$ cat config.mk
export PLATFORM = ihp-sg13g2
export DESIGN_NAME = m_axi_mem_sched
export DESIGN_NICKNAME = d
export VERILOG_FILES = /design/src/rtl/m_axi_mem_sched.sv
export SDC_FILE = /design/constraint.sdc
export NUM_CORES = 1
export LEC_CHECK = 0
export ABC_AREA = 0
export BUFFER_PORTS_ARGS = -buffer_cell sg13g2_buf_2
export CAP_MARGIN = 20
export CORE_UTILIZATION = 26
export CTS_BUF_LIST = sg13g2_buf_8
export DETAILED_ROUTE_END_ITERATION = 6
export SLEW_MARGIN = 20
export SYNTH_ARGS = -nofsm -noshare
export SYNTH_HDL_FRONTEND = slang
export SYNTH_SLANG_ARGS = --single-unit
$ cat constraint.sdc
create_clock -name I_clk -period 2.35 [get_ports I_clk]
set_input_delay 0 -clock I_clk [delete_from_list [all_inputs] [get_ports I_clk]]
set_output_delay 0 -clock I_clk [all_outputs]
set_load 0.01 [all_outputs]
$ cat src/rtl/m_axi_mem_sched.sv
// m_axi_mem_sched: job scheduler in front of the AXI memory mover engine.
// Buffers transfer descriptors in a small FIFO. Issues them to the engine one
// at a time with a single-cycle start. Waits for the engine's done level and
// retires each job. A watchdog parks the block in HALT if the engine hangs.
//
// state  | meaning
// -------+-------------------------------------------------------------------
// IDLE   | nothing in flight; pops the queue head into the descriptor outputs
// LOAD   | descriptor already on engine ports; zero-byte jobs bypass engine
// START  | O_ap_start high for this one cycle; watchdog cleared
// CLR    | wait for the engine to drop the done level left by the last job
// BUSY   | engine running; wait for done
// DONE   | retire pulse (err qualifies it), count error-free jobs
// HALT   | watchdog fired; queue frozen, no starts, left only through I_rst
module m_axi_mem_sched #(
    parameter int C_JOB_DEPTH = 4,
    parameter int C_TIMEOUT_W = 24,
    parameter int C_CNT_W     = 16
) (
    input  logic                          I_clk,
    input  logic                          I_rst,
    input  logic                          I_job_valid,
    output logic                          O_job_ready,
    input  logic [31:0]                   I_job_rd_addr,
    input  logic [31:0]                   I_job_wr_addr,
    input  logic [31:0]                   I_job_in_bytes,
    input  logic [31:0]                   I_job_out_bytes,
    input  logic [C_TIMEOUT_W-1:0]        I_timeout_cycles,
    output logic                          O_ap_start,
    output logic [31:0]                   O_ddr_rd_addr,
    output logic [31:0]                   O_ddr_wr_addr,
    output logic [31:0]                   O_in_data_bytes,
    output logic [31:0]                   O_out_data_bytes,
    input  logic                          I_ap_done,
    output logic                          O_busy,
    output logic                          O_job_done,
    output logic                          O_job_err,
    output logic [C_CNT_W-1:0]            O_job_cnt,
    output logic                          O_err_timeout,
    output logic [$clog2(C_JOB_DEPTH):0]  O_queue_level
);

    localparam int C_PTR_W = $clog2(C_JOB_DEPTH);

    typedef enum logic [2:0] {
        S_IDLE  = 3'd0,
        S_LOAD  = 3'd1,
        S_START = 3'd2,
        S_CLR   = 3'd3,
        S_BUSY  = 3'd4,
        S_DONE  = 3'd5,
        S_HALT  = 3'd6
    } state_t;

    state_t                 r_state;
    state_t                 w_state_nxt;

    logic [127:0]           r_mem [C_JOB_DEPTH];
    logic [C_PTR_W-1:0]     r_wr_ptr;
    logic [C_PTR_W-1:0]     r_rd_ptr;
    logic [C_PTR_W:0]       r_level;
    logic                   w_full;
    logic                   w_empty;
    logic                   w_push;
    logic                   w_pop;

    logic [31:0]            r_ddr_rd_addr;
    logic [31:0]            r_ddr_wr_addr;
    logic [31:0]            r_in_bytes;
    logic [31:0]            r_out_bytes;
    logic                   w_zero_job;
    logic                   r_err;

    logic [C_TIMEOUT_W-1:0] r_wdog_cnt;
    logic [C_TIMEOUT_W-1:0] w_wdog_nxt;
    logic                   w_wdog_run;
    logic                   w_wdog_fire;

    logic [C_CNT_W-1:0]     r_job_cnt;
    logic                   r_err_timeout;

    assign w_full      = (r_level == (C_PTR_W+1)'(C_JOB_DEPTH));
    assign w_empty     = (r_level == '0);
    assign O_job_ready = !w_full && (r_state != S_HALT) && !I_rst;
    assign w_push      = I_job_valid && O_job_ready;
    assign w_zero_job  = (r_in_bytes == '0) || (r_out_bytes == '0);

    // The watchdog compare uses the count including the current cycle, so a
    // limit of N halts after exactly N cycles spent in CLR/BUSY.
    assign w_wdog_run  = (r_state == S_CLR) || (r_state == S_BUSY);
    assign w_wdog_nxt  = (&r_wdog_cnt) ? r_wdog_cnt : r_wdog_cnt + 1'b1;
    assign w_wdog_fire = w_wdog_run && (I_timeout_cycles != '0) &&
                         (w_wdog_nxt == I_timeout_cycles);

    assign O_ddr_rd_addr    = r_ddr_rd_addr;
    assign O_ddr_wr_addr    = r_ddr_wr_addr;
    assign O_in_data_bytes  = r_in_bytes;
    assign O_out_data_bytes = r_out_bytes;
    assign O_job_cnt        = r_job_cnt;
    assign O_err_timeout    = r_err_timeout;
    assign O_queue_level    = r_level;

    // State register.
    always_ff @(posedge I_clk) begin
        if (I_rst) begin
            r_state <= S_IDLE;
        end else begin
            r_state <= w_state_nxt;
        end
    end

    // Next-state decode; the watchdog outranks a done seen in the same cycle.
    always_comb begin
        w_state_nxt = r_state;
        case (r_state)
            S_IDLE:  if (!w_empty) w_state_nxt = S_LOAD;
            S_LOAD:  w_state_nxt = w_zero_job ? S_DONE : S_START;
            S_START: w_state_nxt = S_CLR;
            S_CLR: begin
                if (w_wdog_fire)     w_state_nxt = S_HALT;
                else if (!I_ap_done) w_state_nxt = S_BUSY;
            end
            S_BUSY: begin
                if (w_wdog_fire)     w_state_nxt = S_HALT;
                else if (I_ap_done)  w_state_nxt = S_DONE;
            end
            S_DONE:  w_state_nxt = S_IDLE;
            S_HALT:  w_state_nxt = S_HALT;
            default: w_state_nxt = S_IDLE;
        endcase
    end

    // Moore outputs plus the queue pop strobe.
    always_comb begin
        O_ap_start = (r_state == S_START);
        O_busy     = (r_state != S_IDLE);
        O_job_done = (r_state == S_DONE);
        O_job_err  = (r_state == S_DONE) && r_err;
        w_pop      = (r_state == S_IDLE) && !w_empty;
    end

    // Queue pointers and level; simultaneous push and pop leave the level alone.
    always_ff @(posedge I_clk) begin
        if (I_rst) begin
            r_wr_ptr <= '0;
            r_rd_ptr <= '0;
            r_level  <= '0;
        end else begin
            if (w_push) r_wr_ptr <= r_wr_ptr + 1'b1;
            if (w_pop)  r_rd_ptr <= r_rd_ptr + 1'b1;
            case ({w_push, w_pop})
                2'b10:   r_level <= r_level + 1'b1;
                2'b01:   r_level <= r_level - 1'b1;
                default: r_level <= r_level;
            endcase
        end
    end

    // Queue storage; contents are don't-care until written.
    always_ff @(posedge I_clk) begin
        if (w_push) begin
            r_mem[r_wr_ptr] <= {I_job_rd_addr, I_job_wr_addr,
                                I_job_in_bytes, I_job_out_bytes};
        end
    end

    // Descriptor outputs move only on a pop, so they hold through the engine's start sample.
    always_ff @(posedge I_clk) begin
        if (I_rst) begin
            r_ddr_rd_addr <= '0;
            r_ddr_wr_addr <= '0;
            r_in_bytes    <= '0;
            r_out_bytes   <= '0;
        end else if (w_pop) begin
            {r_ddr_rd_addr, r_ddr_wr_addr, r_in_bytes, r_out_bytes} <= r_mem[r_rd_ptr];
        end
    end

    // Skip flag: set in LOAD for zero-byte jobs, consumed by DONE.
    always_ff @(posedge I_clk) begin
        if (I_rst) begin
            r_err <= 1'b0;
        end else if (r_state == S_LOAD) begin
            r_err <= w_zero_job;
        end else if (r_state == S_DONE) begin
            r_err <= 1'b0;
        end
    end

    // Watchdog: cleared at start, saturating count while waiting on the engine.
    always_ff @(posedge I_clk) begin
        if (I_rst) begin
            r_wdog_cnt <= '0;
        end else if (r_state == S_START) begin
            r_wdog_cnt <= '0;
        end else if (w_wdog_run) begin
            r_wdog_cnt <= w_wdog_nxt;
        end
    end

    // Completed-job counter and sticky timeout flag.
    always_ff @(posedge I_clk) begin
        if (I_rst) begin
            r_job_cnt     <= '0;
            r_err_timeout <= 1'b0;
        end else begin
            if ((r_state == S_DONE) && !r_err) r_job_cnt <= r_job_cnt + 1'b1;
            if (w_wdog_fire)                   r_err_timeout <= 1'b1;
        end
    end

endmodule

$ cat ihp-sg13g2_excerpts/config.mk
# Some lines of ihp-sg13g2/config.mk
# A value set with ?= is a default, which the design's own settings replace.
export DONT_USE_CELLS += \
sg13g2_lgcp_1 \
sg13g2_sighold \
sg13g2_slgcp_1 \
sg13g2_dfrbp_2
export MIN_ROUTING_LAYER    ?= Metal2
export MAX_ROUTING_LAYER    ?= Metal5
$ cat ihp-sg13g2_excerpts/tech.lef
# Some lines of ihp-sg13g2/lef/sg13g2_tech.lef
LAYER Metal1
  TYPE ROUTING ;
  DIRECTION HORIZONTAL ;
  PITCH 0.42 ;
  WIDTH 0.16 ;
END Metal1
LAYER Metal2
  TYPE ROUTING ;
  DIRECTION VERTICAL ;
  PITCH 0.48 ;
  WIDTH 0.20 ;
END Metal2
LAYER Metal3
  TYPE ROUTING ;
  DIRECTION HORIZONTAL ;
  PITCH 0.42 ;
  WIDTH 0.20 ;
END Metal3
LAYER Metal4
  TYPE ROUTING ;
  DIRECTION VERTICAL ;
  PITCH 0.48 ;
  WIDTH 0.20 ;
END Metal4
LAYER Metal5
  TYPE ROUTING ;
  DIRECTION HORIZONTAL ;
  PITCH 0.42 ;
  WIDTH 0.20 ;
END Metal5
# Some lines of ihp-sg13g2/lef/sg13g2_stdcell.lef
SITE CoreSite
  CLASS CORE ;
  SIZE 0.48 BY 3.78 ;
END CoreSite
$ cat ihp-sg13g2_excerpts/setRC.tcl
# Some lines of ihp-sg13g2/setRC.tcl
# Resistance in kohm and capacitance in pF, per um of wire. Final timing uses extracted values instead.
set_layer_rc -layer Metal2 -resistance 2.53519E-03 -capacitance 1.69121E-04
set_layer_rc -layer Metal3 -resistance 1.54329E-03 -capacitance 1.82832E-04
set_layer_rc -layer Metal4 -resistance 6.31424E-04 -capacitance 1.66454E-04
set_layer_rc -layer Metal5 -resistance 6.84051E-04 -capacitance 8.57431E-05
set_wire_rc -signal -resistance 2.07259E-03 -capacitance 1.73072E-04
set_wire_rc -clock -resistance 2.48603E-03 -capacitance 1.44812E-04
$ cat ihp-sg13g2_excerpts/cells.lib
/* An excerpt, not the whole library; the values are those that the flow read. Cells: for some kinds
   of gate, the type with the most instances after synthesis. It also covers part of the worst setup
   path after synthesis. Delay tables are given for some arcs of that path, cut to the rows and
   columns near its slews and loads. Of an arc's conditions, only those that set its delay on the
   path are kept. Everything else is left out. */
/* ihp-sg13g2/lib/sg13g2_stdcell_typ_1p20V_25C.lib */
library (sg13g2_stdcell_typ_1p20V_25C) {
  delay_model : table_lookup;
  capacitive_load_unit (1,pf);
  leakage_power_unit : "1pW";
  time_unit : "1ns";
  voltage_unit : "1V";
  nom_temperature : 25;
  nom_voltage : 1.2;
  operating_conditions (sg13g2_stdcell_typ_1p20V_25C) {
    process : 1;
    temperature : 25;
    voltage : 1.2;
  }
  lu_table_template (TIMING_DELAY_7x7ds1) {
    variable_1 : input_net_transition;
    variable_2 : total_output_net_capacitance;
  }
  cell (sg13g2_a21oi_1) {
    area : 9.072;
    cell_leakage_power : 114.477;
    pin (Y) {
      direction : "output";
      function : "!((A1*A2)+B1)";
    }
    pin (A1) {
      direction : "input";
      capacitance : 0.00301392;
      rise_capacitance : 0.00298592;
      fall_capacitance : 0.00304192;
    }
    pin (A2) {
      direction : "input";
      capacitance : 0.00304949;
      rise_capacitance : 0.00309582;
      fall_capacitance : 0.00300316;
    }
    pin (B1) {
      direction : "input";
      capacitance : 0.00287829;
      rise_capacitance : 0.0029488;
      fall_capacitance : 0.00280779;
    }
  }
  cell (sg13g2_a221oi_1) {
    area : 14.5152;
    pin (Y) {
      direction : "output";
      function : "!((A1*A2)+(B1*B2)+C1)";
      timing () {
        related_pin : "A2";
        timing_sense : negative_unate;
        timing_type : combinational;
        when : "(A1 * B1 * !B2 * !C1)";
        cell_rise (TIMING_DELAY_7x7ds1) {
          index_1 ("0.0186, 0.0966");
          index_2 ("0.001, 0.0234, 0.039");
          values ( \
            "0.118621, 0.318279, 0.455509", \
            "0.148888, 0.349803, 0.48724" \
          );
        }
      }
    }
    pin (A1) {
      direction : "input";
      capacitance : 0.00296655;
      rise_capacitance : 0.00294125;
      fall_capacitance : 0.00299185;
    }
    pin (A2) {
      direction : "input";
      capacitance : 0.00300247;
      rise_capacitance : 0.00305076;
      fall_capacitance : 0.00295419;
    }
    pin (B1) {
      direction : "input";
      capacitance : 0.00292453;
      rise_capacitance : 0.00291621;
      fall_capacitance : 0.00293285;
    }
    pin (B2) {
      direction : "input";
      capacitance : 0.00302059;
      rise_capacitance : 0.00308525;
      fall_capacitance : 0.00295594;
    }
    pin (C1) {
      direction : "input";
      capacitance : 0.0028559;
      rise_capacitance : 0.00293337;
      fall_capacitance : 0.00277843;
    }
  }
  cell (sg13g2_and4_1) {
    area : 14.5152;
    pin (X) {
      direction : "output";
      function : "(A*B*C*D)";
      timing () {
        related_pin : "A";
        timing_sense : positive_unate;
        timing_type : combinational;
        cell_rise (TIMING_DELAY_7x7ds1) {
          index_1 ("0.0186, 0.0966, 0.174");
          index_2 ("0.001, 0.0234, 0.039");
          values ( \
            "0.113783, 0.19665, 0.242218", \
            "0.14386, 0.227413, 0.2729", \
            "0.168425, 0.252895, 0.298685" \
          );
        }
      }
    }
    pin (A) {
      direction : "input";
      capacitance : 0.00236977;
      rise_capacitance : 0.0023564;
      fall_capacitance : 0.00238314;
    }
    pin (B) {
      direction : "input";
      capacitance : 0.00249579;
      rise_capacitance : 0.00253026;
      fall_capacitance : 0.00246131;
    }
    pin (C) {
      direction : "input";
      capacitance : 0.00249119;
      rise_capacitance : 0.00253497;
      fall_capacitance : 0.00244741;
    }
    pin (D) {
      direction : "input";
      capacitance : 0.00249915;
      rise_capacitance : 0.00255237;
      fall_capacitance : 0.00244592;
    }
  }
  cell (sg13g2_buf_1) {
    area : 7.2576;
    cell_leakage_power : 110.317;
    pin (X) {
      direction : "output";
      function : "A";
      timing () {
        related_pin : "A";
        timing_sense : positive_unate;
        timing_type : combinational;
        cell_rise (TIMING_DELAY_7x7ds1) {
          index_1 ("0.0186, 0.0966");
          index_2 ("0.001, 0.0234, 0.039");
          values ( \
            "0.0497009, 0.115315, 0.158891", \
            "0.0829743, 0.149228, 0.192875" \
          );
        }
      }
    }
    pin (A) {
      direction : "input";
      capacitance : 0.00226339;
      rise_capacitance : 0.00229273;
      fall_capacitance : 0.00223405;
    }
  }
  cell (sg13g2_dfrbpq_1) {
    area : 48.9888;
    cell_leakage_power : 510.516;
    pin (Q) {
      direction : "output";
      function : "IQ";
      timing () {
        related_pin : "CLK";
        timing_sense : non_unate;
        timing_type : rising_edge;
        cell_rise (TIMING_DELAY_7x7ds1) {
          index_1 ("0.0186, 0.0966");
          index_2 ("0.001, 0.0234");
          values ( \
            "0.156312, 0.221556", \
            "0.193883, 0.259702" \
          );
        }
      }
    }
    pin (CLK) {
      direction : "input";
      capacitance : 0.00276968;
      rise_capacitance : 0.00296935;
      fall_capacitance : 0.00253673;
    }
    pin (D) {
      direction : "input";
      capacitance : 0.00141962;
      rise_capacitance : 0.00140953;
      fall_capacitance : 0.00142972;
    }
    pin (RESET_B) {
      direction : "input";
      capacitance : 0.00508666;
      rise_capacitance : 0.00509659;
      fall_capacitance : 0.00507838;
    }
    ff (IQ,IQN) {
      clear : "RESET_B'";
      clocked_on : "CLK";
      next_state : "D";
    }
  }
  cell (sg13g2_mux2_1) {
    area : 18.144;
    cell_leakage_power : 246.339;
    pin (X) {
      direction : "output";
      function : "(!S*A0)+(S*A1)";
    }
    pin (A0) {
      direction : "input";
      capacitance : 0.00278055;
      rise_capacitance : 0.00282301;
      fall_capacitance : 0.00273808;
    }
    pin (A1) {
      direction : "input";
      capacitance : 0.00288461;
      rise_capacitance : 0.0029269;
      fall_capacitance : 0.00284232;
    }
    pin (S) {
      direction : "input";
      capacitance : 0.00505031;
      rise_capacitance : 0.00509659;
      fall_capacitance : 0.00500403;
    }
  }
  cell (sg13g2_nand2_1) {
    area : 7.2576;
    cell_leakage_power : 81.2456;
    pin (Y) {
      direction : "output";
      function : "!(A*B)";
    }
    pin (A) {
      direction : "input";
      capacitance : 0.00288593;
      rise_capacitance : 0.00292764;
      fall_capacitance : 0.00284422;
    }
    pin (B) {
      direction : "input";
      capacitance : 0.00297812;
      rise_capacitance : 0.00309603;
      fall_capacitance : 0.0028602;
    }
  }
  cell (sg13g2_or4_1) {
    area : 14.5152;
    pin (X) {
      direction : "output";
      function : "(A+B+C+D)";
      timing () {
        related_pin : "A";
        timing_sense : positive_unate;
        timing_type : combinational;
        cell_fall (TIMING_DELAY_7x7ds1) {
          index_1 ("0.0186, 0.0966");
          index_2 ("0.001, 0.0234");
          values ( \
            "0.186325, 0.273292", \
            "0.21251, 0.299456" \
          );
        }
      }
    }
    pin (A) {
      direction : "input";
      capacitance : 0.00258785;
      rise_capacitance : 0.00260102;
      fall_capacitance : 0.00257468;
    }
    pin (B) {
      direction : "input";
      capacitance : 0.00249715;
      rise_capacitance : 0.00253225;
      fall_capacitance : 0.00246206;
    }
    pin (C) {
      direction : "input";
      capacitance : 0.00246439;
      rise_capacitance : 0.00251537;
      fall_capacitance : 0.00241342;
    }
    pin (D) {
      direction : "input";
      capacitance : 0.00238229;
      rise_capacitance : 0.00248657;
      fall_capacitance : 0.00227801;
    }
  }
  cell (sg13g2_xnor2_1) {
    area : 14.5152;
    pin (Y) {
      direction : "output";
      function : "!(A^B)";
      timing () {
        related_pin : "B";
        timing_sense : non_unate;
        timing_type : combinational;
        cell_fall (TIMING_DELAY_7x7ds1) {
          index_1 ("0.0186, 0.0966");
          index_2 ("0.001, 0.0234");
          values ( \
            "0.0417193, 0.137047", \
            "0.0675306, 0.173567" \
          );
        }
      }
    }
    pin (A) {
      direction : "input";
      capacitance : 0.00562179;
      rise_capacitance : 0.00565498;
      fall_capacitance : 0.0055886;
    }
    pin (B) {
      direction : "input";
      capacitance : 0.00508831;
      rise_capacitance : 0.00510961;
      fall_capacitance : 0.00506701;
    }
  }
}
## Use of the excerpt's cells after synthesis

Instances and area:

| library cell | count | area of all instances (sq um) |
|---|---|---|
| dfrbpq_1 | 692 | 33900.2 |
| mux2_1 | 516 | 9362.3 |
| nand2_1 | 293 | 2126.5 |
| a21oi_1 | 164 | 1487.8 |
| buf_1 | 157 | 1139.4 |
| xnor2_1 | 27 | 391.9 |
| and4_1 | 14 | 203.2 |
| a221oi_1 | 12 | 174.2 |
| or4_1 | 4 | 58.1 |
| types not in the excerpt (25) | 499 | 8536.6 |
| total | 2378 | 57380.3 |

## Cell delays on the worst setup path before layout

Ideal clock, no wire load.

| launch | value |
|---|---|
| path kind | flip-flop to flip-flop |
| launch clock arrival | 0.0000 ns |

Arc by arc:

| library cell | arc | edge in and out | slew at the input (ns) | fanout | load (pF) | cell delay (ns) | output arrival (ns) |
|---|---|---|---|---|---|---|---|
| dfrbpq_1 | CLK -> Q | rise -> rise | 0.0000 | 2 | 0.0199 | 0.2022 | 0.2022 |
| buf_16 | A -> X | rise -> rise | 0.0896 | 10 | 0.0305 | 0.0962 | 0.2983 |
| and4_1 | A -> X | rise -> rise | 0.0248 | 1 | 0.0023 | 0.1210 | 0.4193 |
| buf_1 | A -> X | rise -> rise | 0.0362 | 6 | 0.0192 | 0.1105 | 0.5298 |
| and4_1 | D -> X | rise -> rise | 0.0870 | 1 | 0.0023 | 0.1690 | 0.6988 |
| buf_1 | A -> X | rise -> rise | 0.0363 | 3 | 0.0111 | 0.0868 | 0.7857 |
| xnor2_1 | B -> Y | rise -> fall | 0.0553 | 2 | 0.0061 | 0.0767 | 0.8624 |
| a221oi_1 | A2 -> Y | fall -> rise | 0.0590 | 1 | 0.0032 | 0.1537 | 1.0161 |
| a22oi_1 | B1 -> Y | rise -> fall | 0.1098 | 1 | 0.0026 | 0.0753 | 1.0914 |
| or4_1 | A -> X | fall -> fall | 0.0520 | 1 | 0.0057 | 0.2159 | 1.3074 |
| nor4_2 | B -> Y | fall -> rise | 0.0508 | 5 | 0.0152 | 0.2026 | 1.5099 |
| o21ai_1 | A2 -> Y | rise -> fall | 0.1926 | 2 | 0.0060 | 0.1050 | 1.6149 |
| a221oi_1 | A2 -> Y | fall -> rise | 0.0660 | 1 | 0.0014 | 0.1407 | 1.7556 |

| end of the path | value |
|---|---|
| arrival | 1.7556 ns |
| required time | 2.2120 ns |
| setup slack | 0.4564 ns |

==> key figures <==
Status
  – Status: finished with violations
  – Failing checks: fanout limit

Worst setup path
  – WP data required: 2620 ps
  – Data arrival, critical path: 2470 ps
  – CP top delay family: simple AND/OR/NAND/NOR gates
  – WS Path Type: reg2reg
  – Critical path cell sequence: nand3_1, buf_1, nor4_2, nor3_1, nor4_1, and4_1, nand4_1, nor4_2, buf_1, nand2b_1, a221oi_1
  – CP endpoint kind: flip-flop
  – FF-to-FF path depth: 11
  – Crit path depth: 11
  – WP buf/inv: 2
  – Startpoint types: flip-flop
  – Slowest cell on crit path: nor4_2
  – FF-to-FF setup slack: 160 ps
  – Max incr delay on CP: 280 ps
  – Critical path fanouts, max: 7

Synthesis
  – Count leader, synth: dfrbpq_1
  – Synth unique cells: 34
  – Compound-gate portion of the synthesized area: 3.51%
  – Syn. warnings: 1
  – Mux share of post-synthesis cell area: 24.8%
  – Leading area contributor after synthesis: dfrbpq_1
  – Synthesized cell area: 57400 sq um
  – Primary FF master, synth: dfrbpq_1
  – Avg Inst Size Synth: 24.1 sq um
  – Synth Instances: 2378
  – Simple-gate share of the synthesized area: 8.22%
  – Post-synth top area share: 59.1%
  – XOR/XNOR Fraction of Synth Area: 1.01%
  – Seq/Total Area, Yosys: 59.1%
  – Largest family of logic cells by synthesized area: multiplexers
  – Yosys reg bits: 692
  – Top cells by count, synth: 692 x dfrbpq_1, 516 x mux2_1, 293 x nand2_1
  – Synth area leaders: dfrbpq_1 59%, mux2_1 16%, mux4_1 8.5%, nand2_1 3.7%, a21oi_1 2.6%

Floorplan
  – Core region area: 218000 sq um
  – Die height: 505 um
  – Initial Util: 26.3%
  – Tapcells: 0
  – Row count: 123
  – Die Area: 255000 sq um
  – I/O pin count: 309
  – Die X-Extent: 505 um

Place
  – GP Congestion: 0.509
  – Placed instance area: 65700 sq um
  – I/O Buffers: 308
  – Inst Count DP: 3426
  – HPWL Detailed: 91700 um
  – Place WS: 173 ps

Drt
  – Post-Route WL: 118000 um
  – Drt drc: 0
  – Routed vias/inst: 5.65
  – Metal3 routed WL: 54000 um
  – DR iter-0 viols: 770
  – Avg WL per Cell: 32.2 um
  – WL Metal4: 1500 um
  – Wl on Metal2: 62900 um
  – TritonRoute pass-1 iters: 4
  – Vias: 20800
  – Post-route ant nets: 0

Global route
  – First-pass GRT wire length: 176000 um
  – Total track usage: 5.94%
  – GRT Max-Usage Layer: Metal2
  – Initial antenna violation count: 0
  – Total gr overflow: 0
  – GR Layer Usage Metal4: 0.00971%
  – Metal2 Use GR: 14.2%
  – Vias in the first global route: 22900
  – Largest net degree at the start of global routing: 17
  – Metal3 Usage GRT: 9.96%

Clocking
  – TritonCTS clock tree: built
  – Number of buffers created by CTS: 106
  – Worst skew pair latency: 420 ps
  – Postcts setup bufs: 0
  – Worst-path clk slew: 40 ps
  – Clock Path Buffers: 3
  – CTS sink cnt: 692
  – Htree depth: 4
  – Clk root buf: buf_8
  – # resized after CTS: 0

Timing
  – Setup violators final: 0
  – Final Slew Violations: 0
  – Setup TNS: 0 ps
  – Relative slew margins: 80.3%
  – Final hold slack: 97.7 ps
  – RSZ-0062 raised after global routing: false
  – Final worst slack: 155 ps
  – Slew @ Worst Pin: 493 ps
  – Max-fanout violation count: 1
  – Max Fclk: 456 MHz
  – Period minus WS final: 2190 ps
  – Fin crit share: 93.4%
  – Skew final: 20.3 ps
  – Hold Fails Final Rpt: 0

Final layout
  – Flip-flop and latch area: 33900 sq um
  – Final nets: 3821
  – Final cell count without fillers: 3681
  – # fillers: 13800
  – Layout area overhead: 23.1%
  – Antenna Cells: 0
  – Final Util: 32.4%
  – Share of cells above drive strength 1: 13.6%
  – Multi-input gate area: 21600 sq um
  – Design area: 70600 sq um

Power and ir drop
  – PD cells: 543 nW/um^2
  – VDD IR max: 12400 uV
  – Final Power: 38.3 mW
  – Leakage Power: 9650 nW

Flow run
  – Max cap viols: 0

Worst hold path
  – Hold Path Class: in2reg
  – Hold path depth: 7
-- cell usage in the layout (no fill, tap or decap), types with 14 or more instances in the layout --
cell           synthesis  final
buf_2                 47    337
dfrbpq_1             692    692
nand3_1               25     25
nor3_1                25     25
buf_1                157    198
and4_1                14     14
dlygate4sd3_1          0    131
nand2_1              293    293
nor4_1                34     34
o21ai_1               27     27
inv_1                 23     29
buf_4                  6     27
xnor2_1               27     27
nor2_1                63     63
buf_8                  4    122
nand4_1               23     23
a21oi_1              164    164
tiehi                  1    692
and2_1                16     16
mux2_1               516    516
mux4_1               128    128
-- layout make-up --
| class | count | share of cell area (%) |
|---|---|---|
| Sequential cell | 692 | 48.0 |
| Clock buffer | 113 | 3.77 |
| Tie cell | 692 | 7.11 |
| Multi-Input combinational cell | 1447 | 30.5 |
| Clock inverter | 11 | 0.108 |
| Inverter | 23 | 0.177 |
| Timing Repair Buffer | 703 | 10.3 |
-- final timing paths --
path / to / start
max: r_state[0]$_SDFFE_PP0P_ / r_wdog_cnt[1]$_SDFFE_PP0P_
min: r_state[1]$_SDFFE_PP0P_ / I_timeout_cycles[5]
max reg2reg: r_state[0]$_SDFFE_PP0P_ / r_wdog_cnt[1]$_SDFFE_PP0P_
min reg2reg: O_ddr_rd_addr[28]$_SDFFE_PP0P_ / O_ddr_rd_addr[28]$_SDFFE_PP0P_
-- cell families after synthesis --
kind of cell | after synthesis
multiplexers | 644
buffers and inverters | 238
AND/OR/NAND/NOR | 551
AO/OA/AOI/OAI | 212
other | 1
flip-flops | 692
XOR/XNOR | 40
-- state kept, by name, summed over array words and instances (netlist names), 2 cells and up --
register and flops:
r_mem 512, O_ddr_rd_addr 32, O_ddr_wr_addr 32, O_in_data_bytes 32, O_out_data_bytes 32, r_wdog_cnt 24, O_job_cnt 16, O_queue_level 3
r_state 3, r_rd_ptr 2, r_wr_ptr 2
-- power by group --
group / total (mW) / switching, mW / internal, mW
clock: 6.63 / 3.07 / 3.55
sequential: 23.0 / 1.47 / 21.5
combinational: 8.71 / 4.01 / 4.70
-- tightest hold or removal path: stages --
cell,delay [ps]
buf_2,80
nand3_1,50
nand2_1,50
nand3b_1,50
nor4_2,50
o21ai_1,120
a21oi_1,70
-- routing by layer --
layer | part of all wire, % | vias up
Metal1 | - | 11100
Metal2 | 53 | 9450
Metal3 | 46 | 253
Metal5 | 0.017 | -
Metal4 | 1.3 | 6
-- repair_timing --
item | in CTS | in global routing
hold endpoints to repair | 528 | 0
setup endpoints to repair | 0 | 3
hold buffers | 131 | 0
(Power assumes the default switching activity.)
